## src/rtl/hazard_unit_pkg.sv

```systemverilog
// Shared definitions for the pipeline hazard unit: FSM state encoding and register-zero constant.
package hazard_unit_pkg;

  typedef enum logic [1:0] {
    RUN        = 2'd0,
    LOAD_STALL = 2'd1,
    MEM_WAIT   = 2'd2
  } hazState_t;

  localparam logic [4:0] REG_ZERO = 5'd0;

endpackage

```

## src/rtl/hazard_unit.sv

```systemverilog
// Pipeline hazard unit: load-use stall, branch flush, data-memory wait with timeout abort.
// Optional statistics counters are built only when HAZARD_STATS_EN is defined.
module hazard_unit
  import hazard_unit_pkg::*;
#(
  parameter int unsigned TIMEOUT_CYCLES = 255
) (
  input  logic        clock,
  input  logic        reset,
  input  logic [4:0]  ifIdRs,
  input  logic [4:0]  ifIdRt,
  input  logic        ifIdUsesRt,
  input  logic [4:0]  idExRt,
  input  logic        idExMemToReg,
  input  logic        branchTaken,
  input  logic        memReq,
  input  logic        memReady,
  output logic        pcWrite,
  output logic        ifIdWrite,
  output logic        ifIdFlush,
  output logic        idExFlush,
  output logic        pipeWrite,
  output logic        memError,
  output logic [31:0] stallCount,
  output logic [31:0] flushCount,
  output hazState_t   stateDbg
);

  // Handshake: memReq qualifies the MEM stage access; memReady completes it in the same
  // cycle. A request with memReady low freezes every pipeline register until ready or timeout.

  localparam logic [7:0] TIMEOUT_LIMIT = 8'(TIMEOUT_CYCLES);

  hazState_t  state;
  hazState_t  nextState;
  logic [7:0] waitCnt;
  logic       loadUse;
  logic       waitStart;
  logic       waitTimeout;

  assign loadUse = idExMemToReg && (idExRt != REG_ZERO) &&
                   ((idExRt == ifIdRs) || (ifIdUsesRt && (idExRt == ifIdRt)));

  assign stateDbg = state;

  always_comb begin
    pcWrite     = 1'b1;
    ifIdWrite   = 1'b1;
    pipeWrite   = 1'b1;
    ifIdFlush   = 1'b0;
    idExFlush   = 1'b0;
    waitStart   = 1'b0;
    waitTimeout = 1'b0;
    nextState   = RUN;
    if (!reset) begin
      case (state)
        RUN, LOAD_STALL: begin
          if (memReq && !memReady) begin
            pcWrite   = 1'b0;
            ifIdWrite = 1'b0;
            pipeWrite = 1'b0;
            waitStart = 1'b1;
            nextState = MEM_WAIT;
          end else if (branchTaken) begin
            ifIdFlush = 1'b1;
            idExFlush = 1'b1;
          end else if ((state == RUN) && loadUse) begin
            // Hold PC and IF/ID for one cycle while a bubble enters ID/EX.
            pcWrite   = 1'b0;
            ifIdWrite = 1'b0;
            idExFlush = 1'b1;
            nextState = LOAD_STALL;
          end
        end
        MEM_WAIT: begin
          if (!memReady) begin
            pcWrite   = 1'b0;
            ifIdWrite = 1'b0;
            pipeWrite = 1'b0;
            if (waitCnt == TIMEOUT_LIMIT) begin
              waitTimeout = 1'b1;
            end else begin
              nextState = MEM_WAIT;
            end
          end
        end
        default: nextState = RUN;
      endcase
    end
  end

  always_ff @(posedge clock) begin
    if (reset) begin
      state    <= RUN;
      waitCnt  <= 8'd0;
      memError <= 1'b0;
    end else begin
      state <= nextState;
      if (waitStart) begin
        waitCnt <= 8'd1;
      end else if ((state == MEM_WAIT) && !memReady && (waitCnt != 8'hFF)) begin
        waitCnt <= waitCnt + 8'd1;
      end
      if (waitTimeout) begin
        memError <= 1'b1;
      end
    end
  end

`ifdef HAZARD_STATS_EN
  always_ff @(posedge clock) begin
    if (reset) begin
      stallCount <= 32'd0;
      flushCount <= 32'd0;
    end else begin
      if (!pcWrite) begin
        stallCount <= stallCount + 32'd1;
      end
      if (ifIdFlush) begin
        flushCount <= flushCount + 32'd1;
      end
    end
  end
`else
  assign stallCount = 32'd0;
  assign flushCount = 32'd0;
`endif

endmodule

```

## config.mk

```make
export PLATFORM = ihp-sg13g2
export DESIGN_NAME = hazard_unit
export DESIGN_NICKNAME = d
export VERILOG_FILES = /design/src/rtl/hazard_unit_pkg.sv /design/src/rtl/hazard_unit.sv
export SDC_FILE = /design/constraint.sdc
export NUM_CORES = 1
export LEC_CHECK = 0
export BUFFER_PORTS_ARGS = -buffer_cell sg13g2_buf_2
export CELL_PAD_IN_SITES_DETAIL_PLACEMENT = 1
export CELL_PAD_IN_SITES_GLOBAL_PLACEMENT = 1
export CORE_MARGIN = 35
export CORE_UTILIZATION = 29
export DETAILED_ROUTE_END_ITERATION = 12
export GPL_TIMING_DRIVEN = 0
export PLACE_DENSITY = 0.91
export REMOVE_ABC_BUFFERS = 1
export SYNTH_ARGS = -nofsm -noshare
export SYNTH_HDL_FRONTEND = slang
export SYNTH_SLANG_ARGS = --single-unit
```

## constraint.sdc

```tcl
create_clock -name clock -period 1.59 [get_ports clock]
set_input_delay 0 -clock clock [delete_from_list [all_inputs] [get_ports clock]]
set_output_delay 0 -clock clock [all_outputs]
set_load 0.02 [all_outputs]
```

## ihp-sg13g2_excerpts/config.mk

```make
# Excerpt of ihp-sg13g2/config.mk
# A value set with ?= is a default, which the design's own settings replace.
export DONT_USE_CELLS += \
sg13g2_lgcp_1 \
sg13g2_sighold \
sg13g2_slgcp_1 \
sg13g2_dfrbp_2
export IO_PLACER_V ?= Metal2
export IO_PLACER_H ?= Metal3
export CORE_MARGIN ?= 17.5
export PLACE_DENSITY ?= 0.65
export MIN_ROUTING_LAYER    ?= Metal2
export MAX_ROUTING_LAYER    ?= Metal5
```

## ihp-sg13g2_excerpts/tech.lef

```lef
# Excerpt of ihp-sg13g2/lef/sg13g2_tech.lef
LAYER Metal1
  TYPE ROUTING ;
  DIRECTION HORIZONTAL ;
  PITCH 0.42 ;
  WIDTH 0.16 ;
END Metal1
LAYER Metal2
  TYPE ROUTING ;
  DIRECTION VERTICAL ;
  PITCH 0.48 ;
  WIDTH 0.20 ;
END Metal2
LAYER Metal3
  TYPE ROUTING ;
  DIRECTION HORIZONTAL ;
  PITCH 0.42 ;
  WIDTH 0.20 ;
END Metal3
LAYER Metal4
  TYPE ROUTING ;
  DIRECTION VERTICAL ;
  PITCH 0.48 ;
  WIDTH 0.20 ;
END Metal4
LAYER Metal5
  TYPE ROUTING ;
  DIRECTION HORIZONTAL ;
  PITCH 0.42 ;
  WIDTH 0.20 ;
END Metal5
# Excerpt of ihp-sg13g2/lef/sg13g2_stdcell.lef
SITE CoreSite
  CLASS CORE ;
  SIZE 0.48 BY 3.78 ;
END CoreSite
```

## ihp-sg13g2_excerpts/setRC.tcl

```tcl
# Excerpt of ihp-sg13g2/setRC.tcl
# kohm/um and pF/um, for estimates until the routed wires are extracted.
set_layer_rc -layer Metal2 -resistance 2.53519E-03 -capacitance 1.69121E-04
set_layer_rc -layer Metal3 -resistance 1.54329E-03 -capacitance 1.82832E-04
set_layer_rc -layer Metal4 -resistance 6.31424E-04 -capacitance 1.66454E-04
set_layer_rc -layer Metal5 -resistance 6.84051E-04 -capacitance 8.57431E-05
set_wire_rc -signal -resistance 2.07259E-03 -capacitance 1.73072E-04
set_wire_rc -clock -resistance 2.48603E-03 -capacitance 1.44812E-04
```

## ihp-sg13g2_excerpts/cells.lib

```liberty
/* An excerpt, not the whole library; the values are those that the flow read. It holds, for a
   selection of cell families, the type with the most instances after synthesis of run 1. Some cells
   of the worst setup path after synthesis of run 1 are included. Some of that path's arcs have
   their delay table, in full. Everything else is left out. */
/* ihp-sg13g2/lib/sg13g2_stdcell_typ_1p20V_25C.lib */
library (sg13g2_stdcell_typ_1p20V_25C) {
  delay_model : table_lookup;
  capacitive_load_unit (1,pf);
  leakage_power_unit : "1pW";
  time_unit : "1ns";
  voltage_unit : "1V";
  nom_temperature : 25;
  nom_voltage : 1.2;
  operating_conditions (sg13g2_stdcell_typ_1p20V_25C) {
    process : 1;
    temperature : 25;
    voltage : 1.2;
  }
  lu_table_template (TIMING_DELAY_7x7ds1) {
    variable_1 : input_net_transition;
    variable_2 : total_output_net_capacitance;
  }
  cell (sg13g2_and3_1) {
    area : 12.7008;
    pin (X) {
      direction : "output";
      function : "(A*B*C)";
      max_capacitance : 0.3;
      timing () {
        related_pin : "C";
        timing_sense : positive_unate;
        timing_type : combinational;
        cell_rise (TIMING_DELAY_7x7ds1) {
          index_1 ("0.0186, 0.0966, 0.174, 0.3294, 0.6408, 1.263, 2.5074");
          index_2 ("0.001, 0.0234, 0.039, 0.0648, 0.108, 0.18, 0.3");
          values ( \
            "0.102966, 0.178324, 0.22243, 0.294124, 0.413739, 0.612853, 0.944214", \
            "0.132, 0.208011, 0.252019, 0.323793, 0.443281, 0.642261, 0.973695", \
            "0.152779, 0.230248, 0.274508, 0.346346, 0.466001, 0.665074, 0.997022", \
            "0.18448, 0.264937, 0.309197, 0.381143, 0.500783, 0.699853, 1.03113", \
            "0.230182, 0.31692, 0.361601, 0.433694, 0.553215, 0.752401, 1.08406", \
            "0.288852, 0.39, 0.4359, 0.508476, 0.62829, 0.827051, 1.15799", \
            "0.366046, 0.489932, 0.541633, 0.617824, 0.73948, 0.938305, 1.27002" \
          );
        }
      }
    }
    pin (A) {
      direction : "input";
      capacitance : 0.00253572;
      rise_capacitance : 0.0025286;
      fall_capacitance : 0.00254283;
    }
    pin (B) {
      direction : "input";
      capacitance : 0.00251441;
      rise_capacitance : 0.00255653;
      fall_capacitance : 0.00247229;
    }
    pin (C) {
      direction : "input";
      capacitance : 0.00252248;
      rise_capacitance : 0.00257661;
      fall_capacitance : 0.00246835;
    }
  }
  cell (sg13g2_buf_1) {
    area : 7.2576;
    cell_leakage_power : 110.317;
    pin (X) {
      direction : "output";
      function : "A";
      max_capacitance : 0.3;
    }
    pin (A) {
      direction : "input";
      capacitance : 0.00226339;
      rise_capacitance : 0.00229273;
      fall_capacitance : 0.00223405;
    }
  }
  cell (sg13g2_dfrbpq_1) {
    area : 48.9888;
    cell_leakage_power : 510.516;
    pin (Q) {
      direction : "output";
      function : "IQ";
      max_capacitance : 0.3;
      timing () {
        related_pin : "CLK";
        timing_sense : non_unate;
        timing_type : rising_edge;
        cell_rise (TIMING_DELAY_7x7ds1) {
          index_1 ("0.0186, 0.0966, 0.174, 0.3294, 0.6408, 1.263, 2.5074");
          index_2 ("0.001, 0.0234, 0.039, 0.0648, 0.108, 0.18, 0.3");
          values ( \
            "0.156312, 0.221556, 0.264872, 0.336742, 0.456284, 0.655461, 0.98727", \
            "0.193883, 0.259702, 0.303134, 0.374646, 0.494267, 0.693571, 1.02603", \
            "0.219552, 0.28525, 0.328671, 0.400172, 0.519756, 0.718981, 1.05283", \
            "0.258003, 0.323679, 0.367198, 0.438686, 0.558207, 0.75734, 1.0894", \
            "0.313349, 0.378983, 0.422406, 0.494019, 0.613563, 0.812697, 1.14462", \
            "0.389671, 0.455303, 0.498808, 0.570266, 0.689911, 0.889149, 1.22102", \
            "0.492522, 0.55849, 0.601935, 0.673454, 0.793027, 0.992345, 1.32417" \
          );
        }
      }
    }
    pin (CLK) {
      direction : "input";
      capacitance : 0.00276968;
      rise_capacitance : 0.00296935;
      fall_capacitance : 0.00253673;
    }
    pin (D) {
      direction : "input";
      capacitance : 0.00141962;
      rise_capacitance : 0.00140953;
      fall_capacitance : 0.00142972;
    }
    pin (RESET_B) {
      direction : "input";
      capacitance : 0.00508666;
      rise_capacitance : 0.00509659;
      fall_capacitance : 0.00507838;
    }
    ff (IQ,IQN) {
      clear : "RESET_B'";
      clocked_on : "CLK";
      next_state : "D";
    }
  }
  cell (sg13g2_inv_1) {
    area : 5.4432;
    pin (Y) {
      direction : "output";
      function : "!(A)";
      max_capacitance : 0.3;
      timing () {
        related_pin : "A";
        timing_sense : negative_unate;
        timing_type : combinational;
        cell_fall (TIMING_DELAY_7x7ds1) {
          index_1 ("0.0186, 0.0966, 0.174, 0.3294, 0.6408, 1.263, 2.5074");
          index_2 ("0.001, 0.0234, 0.039, 0.0648, 0.108, 0.18, 0.3");
          values ( \
            "0.0198838, 0.0721482, 0.106608, 0.163526, 0.258838, 0.417664, 0.68239", \
            "0.0396842, 0.11785, 0.155482, 0.21366, 0.309006, 0.467732, 0.732414", \
            "0.0504068, 0.151895, 0.196172, 0.259858, 0.357974, 0.517016, 0.781368", \
            "0.0639681, 0.20284, 0.259958, 0.33725, 0.447722, 0.613551, 0.87889", \
            "0.0825663, 0.278092, 0.355484, 0.457674, 0.59548, 0.788178, 1.07181", \
            "0.10692, 0.382434, 0.493138, 0.633677, 0.820791, 1.06594, 1.40599", \
            "0.138582, 0.518518, 0.678865, 0.883179, 1.1421, 1.4823, 1.92415" \
          );
        }
      }
    }
    pin (A) {
      direction : "input";
      capacitance : 0.00286745;
      rise_capacitance : 0.0029192;
      fall_capacitance : 0.00281571;
    }
  }
  cell (sg13g2_nor3_1) {
    area : 9.072;
    cell_leakage_power : 95.0841;
    pin (Y) {
      direction : "output";
      function : "!(A+B+C)";
      max_capacitance : 0.3;
    }
    pin (A) {
      direction : "input";
      capacitance : 0.00301098;
      rise_capacitance : 0.00297013;
      fall_capacitance : 0.00305182;
    }
    pin (B) {
      direction : "input";
      capacitance : 0.00302226;
      rise_capacitance : 0.00301265;
      fall_capacitance : 0.00303188;
    }
    pin (C) {
      direction : "input";
      capacitance : 0.00289876;
      rise_capacitance : 0.00297618;
      fall_capacitance : 0.00282134;
    }
  }
}
```

# The excerpt's cells in the synthesized netlist of run 1
[synth_cells_by_type]
columns = ["cell", "n", "area_um2"]
rows = [
  ["buf_1", 65, 471.7],
  ["dfrbpq_1", 11, 538.9],
  ["nor3_1", 9, 81.6],
  ["inv_1", 5, 27.2],
  ["and3_1", 2, 25.4],
  ["types not in the excerpt (20)", 58, 618.7],
  ["all cells", 150, 1763.6],
]

# Cell delays on the worst setup path before layout of run 1
# OpenSTA, ideal clock, no wires.
[synth_path_start]
path_kind = "reg2reg"
launch_clock_arrival_ns = 0.0000
[synth_path_arcs]
columns = ["cell", "arc", "edge_in_out", "in_slew_ns", "load_pF", "cell_delay_ns", "t_out_ns"]
rows = [
  ["dfrbpq_1", "CLK to Q", "rise to rise", 0.0000, 0.0374, 0.2512, 0.2512],
  ["inv_1", "A to Y", "rise to fall", 0.1590, 0.0112, 0.0927, 0.3439],
  ["nor4_2", "A to Y", "fall to rise", 0.0664, 0.0139, 0.2045, 0.5484],
  ["nor2b_2", "B_N to Y", "rise to rise", 0.1866, 0.0118, 0.1769, 0.7253],
  ["and3_1", "C to X", "rise to rise", 0.0735, 0.0030, 0.1301, 0.8554],
  ["nor3_1", "C to Y", "rise to fall", 0.0330, 0.0014, 0.0292, 0.8846],
]
[synth_capture]
arrival_time_ns = 0.8846
required_ns = 1.4659
path_slack_ns = 0.5812

==> impl_metrics.ini, run 1 <==
[timing]
tns_ps = 0
final.setup_skew_ps = 2.06
relSlewSlack = 0.899
rsz0062_at_grt = no
finalSetupViolCount = 0
hold_viol_final = 0
min_period_over_period = 0.717
layout_min_cycle_time_ps = 1140
drv_fanout = 0
fmax_ghz = 0.877
drv_slew = 0
worstMarginPinSlew_ps = 254

[placed_design]
hpwlAfterDp_mm = 5.48
gp_congestion = 0.548
port-buffer-count = 29
place_area_um2 = 2080

[grt]
overflow = 0
antenna_found_initial = 0
grt_pass1_wl_mm = 7.65
grt_util_all_layers = 0.0347
grt_pass1_vias = 850
grt_max_degree = 9

[critical_path]
setup.worst_path.start_class = register
rr_startpoint = waitCnt[1]$_SDFFE_PP0P_
cp_max_fo = 5
worst_ep_arrival_time_ps = 1190
crit_type = reg -> reg
endpoint_kind = register
startpoint = waitCnt[1]$_SDFFE_PP0P_
reg2reg_slack_ps = 450
reg2regPathDepth = 5
r2r-end = waitCnt[6]$_SDFFE_PP0P_
crit_end = waitCnt[6]$_SDFFE_PP0P_
crit_required_ps = 1640

[die]
core-area_um2 = 5580
start_util = 0.316
taps = 0
io-pin-count = 94
die_area_um2 = 21900
rows = 19
fp.dieW_um = 148
die_h_um = 148

[detailed_routing]
detailedRoute.firstPassIterationCount = 2
wl_metal4_um = 0
drt-vias-per-instance = 3.96
routed-wl-metal3_mm = 2.72
wire_per_inst_um = 30.4
antenna_left = 0
initialDrtViolationCount = 50
routed-via-count = 761
route.detailed.drc = 0
drt-total-wl_mm = 5.83
wl_metal2_mm = 3.11

[finish]
synthToLayoutAreaGrowth_pct = 21.9
final_cell_mix = tielo (64), buf_2 (29), dfrbpq_1 (11), tiehi (11), nor3_1 (9)
nets = 215
nFillCells = 450
drive_above_1_share = 0.177
final_core_util = 0.385
final_common_cell = tielo
antenna_cells = 0
final_cell_area_um2 = 2150

[cts]
cts_hold_buf = 1
cts_buffers = 3
cts_setup_buffers = 0
clkTransAtPathRegs_ps = 40
htreeDepth = 1
cts_resized = 0
cts_tree = built
clockBufferDepth = 2
cts-root-buf = buf_4
cts.sinks = 11
insertion_delay_ps = 170

[synth]
synth-seq-cells = 11
synth.distinct_cells = 25
yosys-top-cells-area = dfrbpq_1 (31%), buf_1 (27%), xnor2_1 (5.8%)
syn-cell-area_um2 = 1760
netlist.area_leader.share = 0.306
yosys_warnings = 1
synthCells = 150
seq_area_frac_synth = 0.306
synth_largest_area_cell = dfrbpq_1
avgSynthCellArea_um2 = 11.8

[min_path]
min_path_type = in -> reg

[job]
drv_cap = 0

[run_status]
status = finished clean

[pwr]
ir_drop_v = 0.00127
powerDensity_nw_per_um2 = 304
p_total_w = 0.000653
power_leakage_nw = 197
## worst min path at each step
| stage | endpoint | cells past startpoint | slack (ps) | start |
|---|---|---|---|---|
| CTS | stateDbg[0]$_SDFF_PP0_ | 3 | 30 | branchTaken |
| global placement | waitCnt[0]$_SDFFE_PP0P_ | 2 | 180 | reset |
| finish | stateDbg[0]$_SDFF_PP0_ | 3 | 40 | branchTaken |
| floorplan | waitCnt[0]$_SDFFE_PP0P_ | 1 | 50 | reset |
| detailed placement | waitCnt[0]$_SDFFE_PP0P_ | 2 | 180 | reset |
| global route | stateDbg[0]$_SDFF_PP0_ | 3 | 40 | branchTaken |
## per-layer routing
metal   track usage  vias up  part of all wire
Metal1            -      438                 -
Metal2       0.0820      323              0.53
Metal3       0.0589        0              0.47
Metal4            0        0                 0
Metal5            0        -                 0
## through the flow
step           instances  setup WS (ps)  hold slack [ps]
5_1_grt              192            347             41.1
2_1_floorplan        158            581             52.7
4_1_cts              192            446             34.7
3_5_place_dp         187            461              180
3_3_place_gp         187            532              177
6_report             192            450             41.9
## logic make-up (layout without fill, tap and decap cells)
| kind of cell | count (synthesis) | count (layout) | synth area share |
|---|---|---|---|
| buffers and inverters | 70 | 39 | 0.283 |
| XOR/XNOR | 14 | 14 | 0.115 |
| flip-flops | 11 | 11 | 0.306 |
| other | 2 | 75 | 0.00823 |
| AO/OA/AOI/OAI | 9 | 9 | 0.0514 |
| AND/OR/NAND/NOR | 44 | 44 | 0.237 |
## registers in the layout, indices dropped and copies added (netlist names)
name,count
waitCnt,8
memError,1
stateDbg,2
## final cells by class
class / instances / area [um2] / share of cell area
multi-input combinational: 67 / 711 / 0.331
clock buffer: 3 / 43.5 / 0.0203
inverter: 5 / 27.2 / 0.0127
clock inverter: 1 / 5.44 / 0.00253
timing repair buffer: 30 / 279 / 0.130
tie: 75 / 544 / 0.253
sequential: 11 / 539 / 0.251
## synthesized netlist by cell type
cell      number
a21oi_1        7
nor2b_2        1
a221oi_1       1
nor3_1         9
and4_1         1
nor4_2         1
nand2_1        5
nor2_1         8
inv_1          5
xor2_1         7
nand3_1        3
and2_1         4
or3_1          1
buf_1         65
nand2b_1       2
tiehi          1
tielo          1
or2_1          1
xnor2_1        7
and3_1         2
nor4_1         4
dfrbpq_1      11
nor2b_1        1
a21o_1         1
nand4_1        1
## worst max-delay path, stage by stage, from the launching register on
cell and delay (ps):
dfrbpq_1 210, nand4_1 190, nor4_2 240, nor2b_2 200, and3_1 140, nor3_1 30
## where the power goes
group          switching, W  internal [W]
clock network     0.0000586     0.0000712
registers        0.00000258      0.000378
logic              0.000107     0.0000354
total              0.000168      0.000485
Power figures use the tool's default switching activity.
==> run 2: changes to the inputs <==
--- a/config.mk
+++ b/config.mk
@@ -9,10 +9,10 @@
 export CELL_PAD_IN_SITES_DETAIL_PLACEMENT = 1
 export CELL_PAD_IN_SITES_GLOBAL_PLACEMENT = 1
 export CORE_MARGIN = 35
-export CORE_UTILIZATION = 29
+export CORE_UTILIZATION = 25
 export DETAILED_ROUTE_END_ITERATION = 12
 export GPL_TIMING_DRIVEN = 0
-export PLACE_DENSITY = 0.91
+export PLACE_DENSITY = 0.83
 export REMOVE_ABC_BUFFERS = 1
 export SYNTH_ARGS = -nofsm -noshare
 export SYNTH_HDL_FRONTEND = slang
==> constraint.sdc (replaced) <==
create_clock -name clock -period 0.99 [get_ports clock]
set_input_delay 0 -clock clock [delete_from_list [all_inputs] [get_ports clock]]
set_output_delay 0 -clock clock [all_outputs]
set_load 0.02 [all_outputs]
==> run 2 against run 1 <==
  * The run now ends with setup timing unresolved
  * Critical path depth is 2 higher
  * Non-clock buffer count is 8 higher
  * Register-to-register slack worse by 480 ps
  * Combinational power is 66% higher
  * Sequential share of layout area is 0.59 points lower
  * Count of clock-buffer cells in the layout stayed put
  * Largest power group unchanged
  * Highest routed layer is now Metal4
==> impl_metrics.ini, run 2 (synthesis results as in run 1) <==
[timing]
worstMarginPinSlew_ps = 233
whs_ps = 14.0
tns_ps = -63.3
final.setup_skew_ps = 1.81
min_period_over_period = 1.03
drv_fanout = 0
drv_slew = 0
fmax_ghz = 0.983
finalSetupViolCount = 3
rsz0062_at_grt = yes
layout_min_cycle_time_ps = 1020
relSlewSlack = 0.907
worst_slack_ps = -27.0
hold_viol_final = 0

[job]
drv_cap = 0

[die]
core-area_um2 = 6630
io-pin-count = 94
die_area_um2 = 23700
fp.dieW_um = 154
die_h_um = 154
taps = 0
start_util = 0.266
rows = 21

[run_status]
status = finished, violations left
violations = setup timing

[detailed_routing]
drt-total-wl_mm = 5.97
wire_per_inst_um = 29.9
routed-via-count = 786
initialDrtViolationCount = 16
antenna_left = 0
route.detailed.drc = 0
drt-vias-per-instance = 3.93
detailedRoute.firstPassIterationCount = 2

[placed_design]
hpwlAfterDp_mm = 5.46
pre_cts_ws_ps = -119
port-buffer-count = 29
gp_congestion = 0.549

[grt]
grt_pass1_vias = 845
grt_util_all_layers = 0.0321
antenna_found_initial = 0
overflow = 0
grt_max_degree = 9
grt_pass1_wl_mm = 7.69

[finish]
drive_above_1_share = 0.240
nets = 223
final_common_cell = tielo
synthToLayoutAreaGrowth_pct = 27.4
antenna_cells = 0
largest_reg_flops = 8
largest_register = waitCnt
final_cell_mix = tielo (64), buf_2 (31), tiehi (11)
final_core_util = 0.339

[critical_path]
endpoint_kind = register
crit_type = reg -> reg
cp_max_fo = 4
worst_ep_arrival_time_ps = 1070
crit_required_ps = 1040
setup.worst_path.start_class = register

[cts]
cts-root-buf = buf_4
cts.sinks = 11
cts_hold_buf = 0
clkTransAtPathRegs_ps = 40
clockBufferDepth = 2
insertion_delay_ps = 170
htreeDepth = 1
cts_tree = built
cts_buffers = 3

[pwr]
power_leakage_nw = 256
powerDensity_nw_per_um2 = 469
ir_drop_v = 0.00500

[min_path]
min_path_type = in -> reg
## run 2: worst paths after layout
kind | start | endpoint | slack (ps) | cells after the start
setup / recovery | waitCnt[1]$_SDFFE_PP0P_ | waitCnt[0]$_SDFFE_PP0P_ | -30 | 7
hold / removal | reset | waitCnt[0]$_SDFFE_PP0P_ | 10 | 2
setup reg to reg | waitCnt[1]$_SDFFE_PP0P_ | waitCnt[0]$_SDFFE_PP0P_ | -30 | 7
hold reg to reg | memError$_SDFFE_PP0P_ | memError$_SDFFE_PP0P_ | 280 | 2
## run 2: report_power, final
group | total (W) | switching [W] | internal, W
Combinational | 0.000236 | 0.000178 | 0.0000577
Clock | 0.000206 | 0.0000912 | 0.000114
Sequential | 0.000613 | 0.00000273 | 0.000610
Total | 0.00105 | 0.000272 | 0.000782
## run 2: cell type report
| class | instances | area [um2] |
|---|---|---|
| Clock buffer | 3 | 43.5 |
| Clock inverter | 1 | 5.44 |
| Fill cell | 542 | 4380 |
| Inverter | 5 | 27.2 |
| Multi-Input combinational cell | 67 | 744 |
| Sequential cell | 11 | 550 |
| Tie cell | 75 | 544 |
| Timing Repair Buffer | 38 | 332 |
## run 2: timing repair
action / in CTS / in global routing
pin swaps: 3 / 9
gates resized for setup: 6 / 7
setup buffers: 4 / 5
gates cloned: 0 / 0
setup endpoints to repair: 12 / 12
## run 2: per-stage QoR
stage	total power, W	std cells	instance area (um2)
4_1_cts	0.00104	195	2180
3_5_place_dp	0.000827	187	2080
2_1_floorplan	0.000768	158	1820
6_report	0.00105	200	2250
3_3_place_gp	0.000824	187	2080
5_1_grt	0.00110	200	2250
## run 2: critical path: stages, from the launching register on
cell	delay [ps]
dfrbpq_2	200
nand4_1	120
buf_2	110
buf_1	70
nor3_2	120
or2_1	140
xnor2_1	90
a21oi_1	60
## run 2: routing by layer
metal | vias up | wire length, um | track usage
Metal5 | - | 0 | 0
Metal4 | 0 | 17 | 0
Metal3 | 6 | 2840 | 0.0588
Metal2 | 325 | 3120 | 0.0706
Metal1 | 455 | - | -
==> run 3: changes to the inputs <==
--- a/config.mk
+++ b/config.mk
@@ -13,7 +13,6 @@
 export DETAILED_ROUTE_END_ITERATION = 12
 export GPL_TIMING_DRIVEN = 0
 export PLACE_DENSITY = 0.83
-export REMOVE_ABC_BUFFERS = 1
 export SYNTH_ARGS = -nofsm -noshare
 export SYNTH_HDL_FRONTEND = slang
 export SYNTH_SLANG_ARGS = --single-unit
==> run 3 against run 2 <==
  * The run still ends with setup timing unresolved
  * Highest routed layer unchanged
  * Routed wire length increased by 15%
  * Count of clock-buffer cells in the layout is the same
  * Flip-flop and latch count unchanged
  * Critical endpoint is now waitCnt[1]$_SDFFE_PP0P_
  * Utilization grew 7.4 points
==> impl_metrics.ini, run 3 (synthesis results as in run 1) <==
[run_status]
status = finished, violations left
violations = setup timing

[finish]
nFillCells = 553
nets = 288
final_cell_mix = buf_1 (71), tielo (64), buf_2 (32)
largest_register = waitCnt
largest_reg_flops = 8
drive_above_1_share = 0.192
final_cell_area_um2 = 2740
antenna_cells = 0
synthToLayoutAreaGrowth_pct = 55.1
final_common_cell = buf_1

[detailed_routing]
initialDrtViolationCount = 26
wire_per_inst_um = 26.0
detailedRoute.firstPassIterationCount = 3
antenna_left = 0
routed-via-count = 971
drt-total-wl_mm = 6.88
route.detailed.drc = 0
drt-vias-per-instance = 3.66

[timing]
finalSetupViolCount = 4
fmax_ghz = 0.993
hold_viol_final = 0
final.setup_skew_ps = 1.11
rsz0062_at_grt = yes
relSlewSlack = 0.908
worst_slack_ps = -17.6
worstMarginPinSlew_ps = 231
drv_slew = 0
drv_fanout = 0
min_period_over_period = 1.02
layout_min_cycle_time_ps = 1010
whs_ps = 7.60

[die]
core-area_um2 = 6630
die_h_um = 154
rows = 21
fp.dieW_um = 154
start_util = 0.266
io-pin-count = 94
taps = 0
die_area_um2 = 23700

[critical_path]
setup.worst_path.start_class = register
crit_type = reg -> reg
crit_required_ps = 1040
cp_max_fo = 4
worst_ep_arrival_time_ps = 1050
reg2regPathDepth = 7
endpoint_kind = register

[placed_design]
port-buffer-count = 29
gp_congestion = 0.535
place_area_um2 = 2560
hpwlAfterDp_mm = 6.20

[cts]
cts_buffers = 3
cts-root-buf = buf_4
cts_tree = built
htreeDepth = 1
cts.sinks = 11
cts_hold_buf = 0
clockBufferDepth = 2
insertion_delay_ps = 170
clkTransAtPathRegs_ps = 40

[grt]
grt_pass1_wl_mm = 9.33
grt_util_all_layers = 0.0377
overflow = 0
antenna_found_initial = 0
grt_pass1_vias = 1086
grt_max_degree = 9

[min_path]
whs_path_depth = 2
min_path_type = in -> reg

[pwr]
powerDensity_nw_per_um2 = 413
ir_drop_v = 0.00277
power_leakage_nw = 222

[job]
drv_cap = 0
## run 3: cell count changes in the layout (fill, tap and decap cells not counted), sizes merged
cell  change
buf      +65
## run 3: report_power, final
group	total (W)	switching [W]	internal, W
combinational	0.000295	0.000197	0.0000989
sequential	0.000614	0.00000416	0.000610
clock	0.000221	0.000106	0.000115
## run 3: critical path, stage by stage (launching register included)
cell,delay (ps)
dfrbpq_2,200
nand4_1,160
buf_1,110
nor3_2,110
buf_2,110
nor3_2,30
xnor2_1,100
nor2_1,60
## run 3: what timing repair did
item	CTS	global route
setup endpoints to repair	10	12
pin swaps	9	4
resized for setup	10	7
setup buffers	9	0
## run 3: final cells by class
| type | count | area (um2) | area share |
|---|---|---|---|
| sequential | 11 | 550 | 0.201 |
| timing repair buffer | 38 | 334 | 0.122 |
| tie | 75 | 544 | 0.199 |
| inverter | 5 | 32.7 | 0.0119 |
| multi-input combinational | 67 | 755 | 0.276 |
| clock buffer | 3 | 43.5 | 0.0159 |
| clock inverter | 1 | 5.44 | 0.00199 |
| buffer | 65 | 472 | 0.172 |
## run 3: per-stage QoR
stage	instances	util	total power [W]	setup WS (ps)	TNS (ps)
6_report	265	0.413	0.00113	-17.6	-44.2
5_1_grt	265	0.413	0.00119	-87.4	-435
4_1_cts	265	0.409	0.00110	-13.4	-34.0
3_5_place_dp	252	0.386	0.000881	-126	-638
3_3_place_gp	252	0.386	0.000877	-84.9	-299
2_1_floorplan	223	-	0.000820	20.4	0
## run 3: final timing paths
kind                           startpoint                      end  slack (ps)
hold reg to reg     memError$_SDFFE_PP0P_    memError$_SDFFE_PP0P_         300
setup reg to reg  waitCnt[0]$_SDFFE_PP0P_  waitCnt[1]$_SDFFE_PP0P_         -20
hold / removal                      reset  waitCnt[0]$_SDFFE_PP0P_           8
setup / recovery  waitCnt[0]$_SDFFE_PP0P_  waitCnt[1]$_SDFFE_PP0P_         -20
## run 3: per-layer routing
layer   global-route usage  wire (um)  up-vias
Metal5                   0          0        -
Metal4                   0          3        0
Metal3              0.0517       2470        4
Metal2               0.105       4410      382
Metal1                   -          -      585
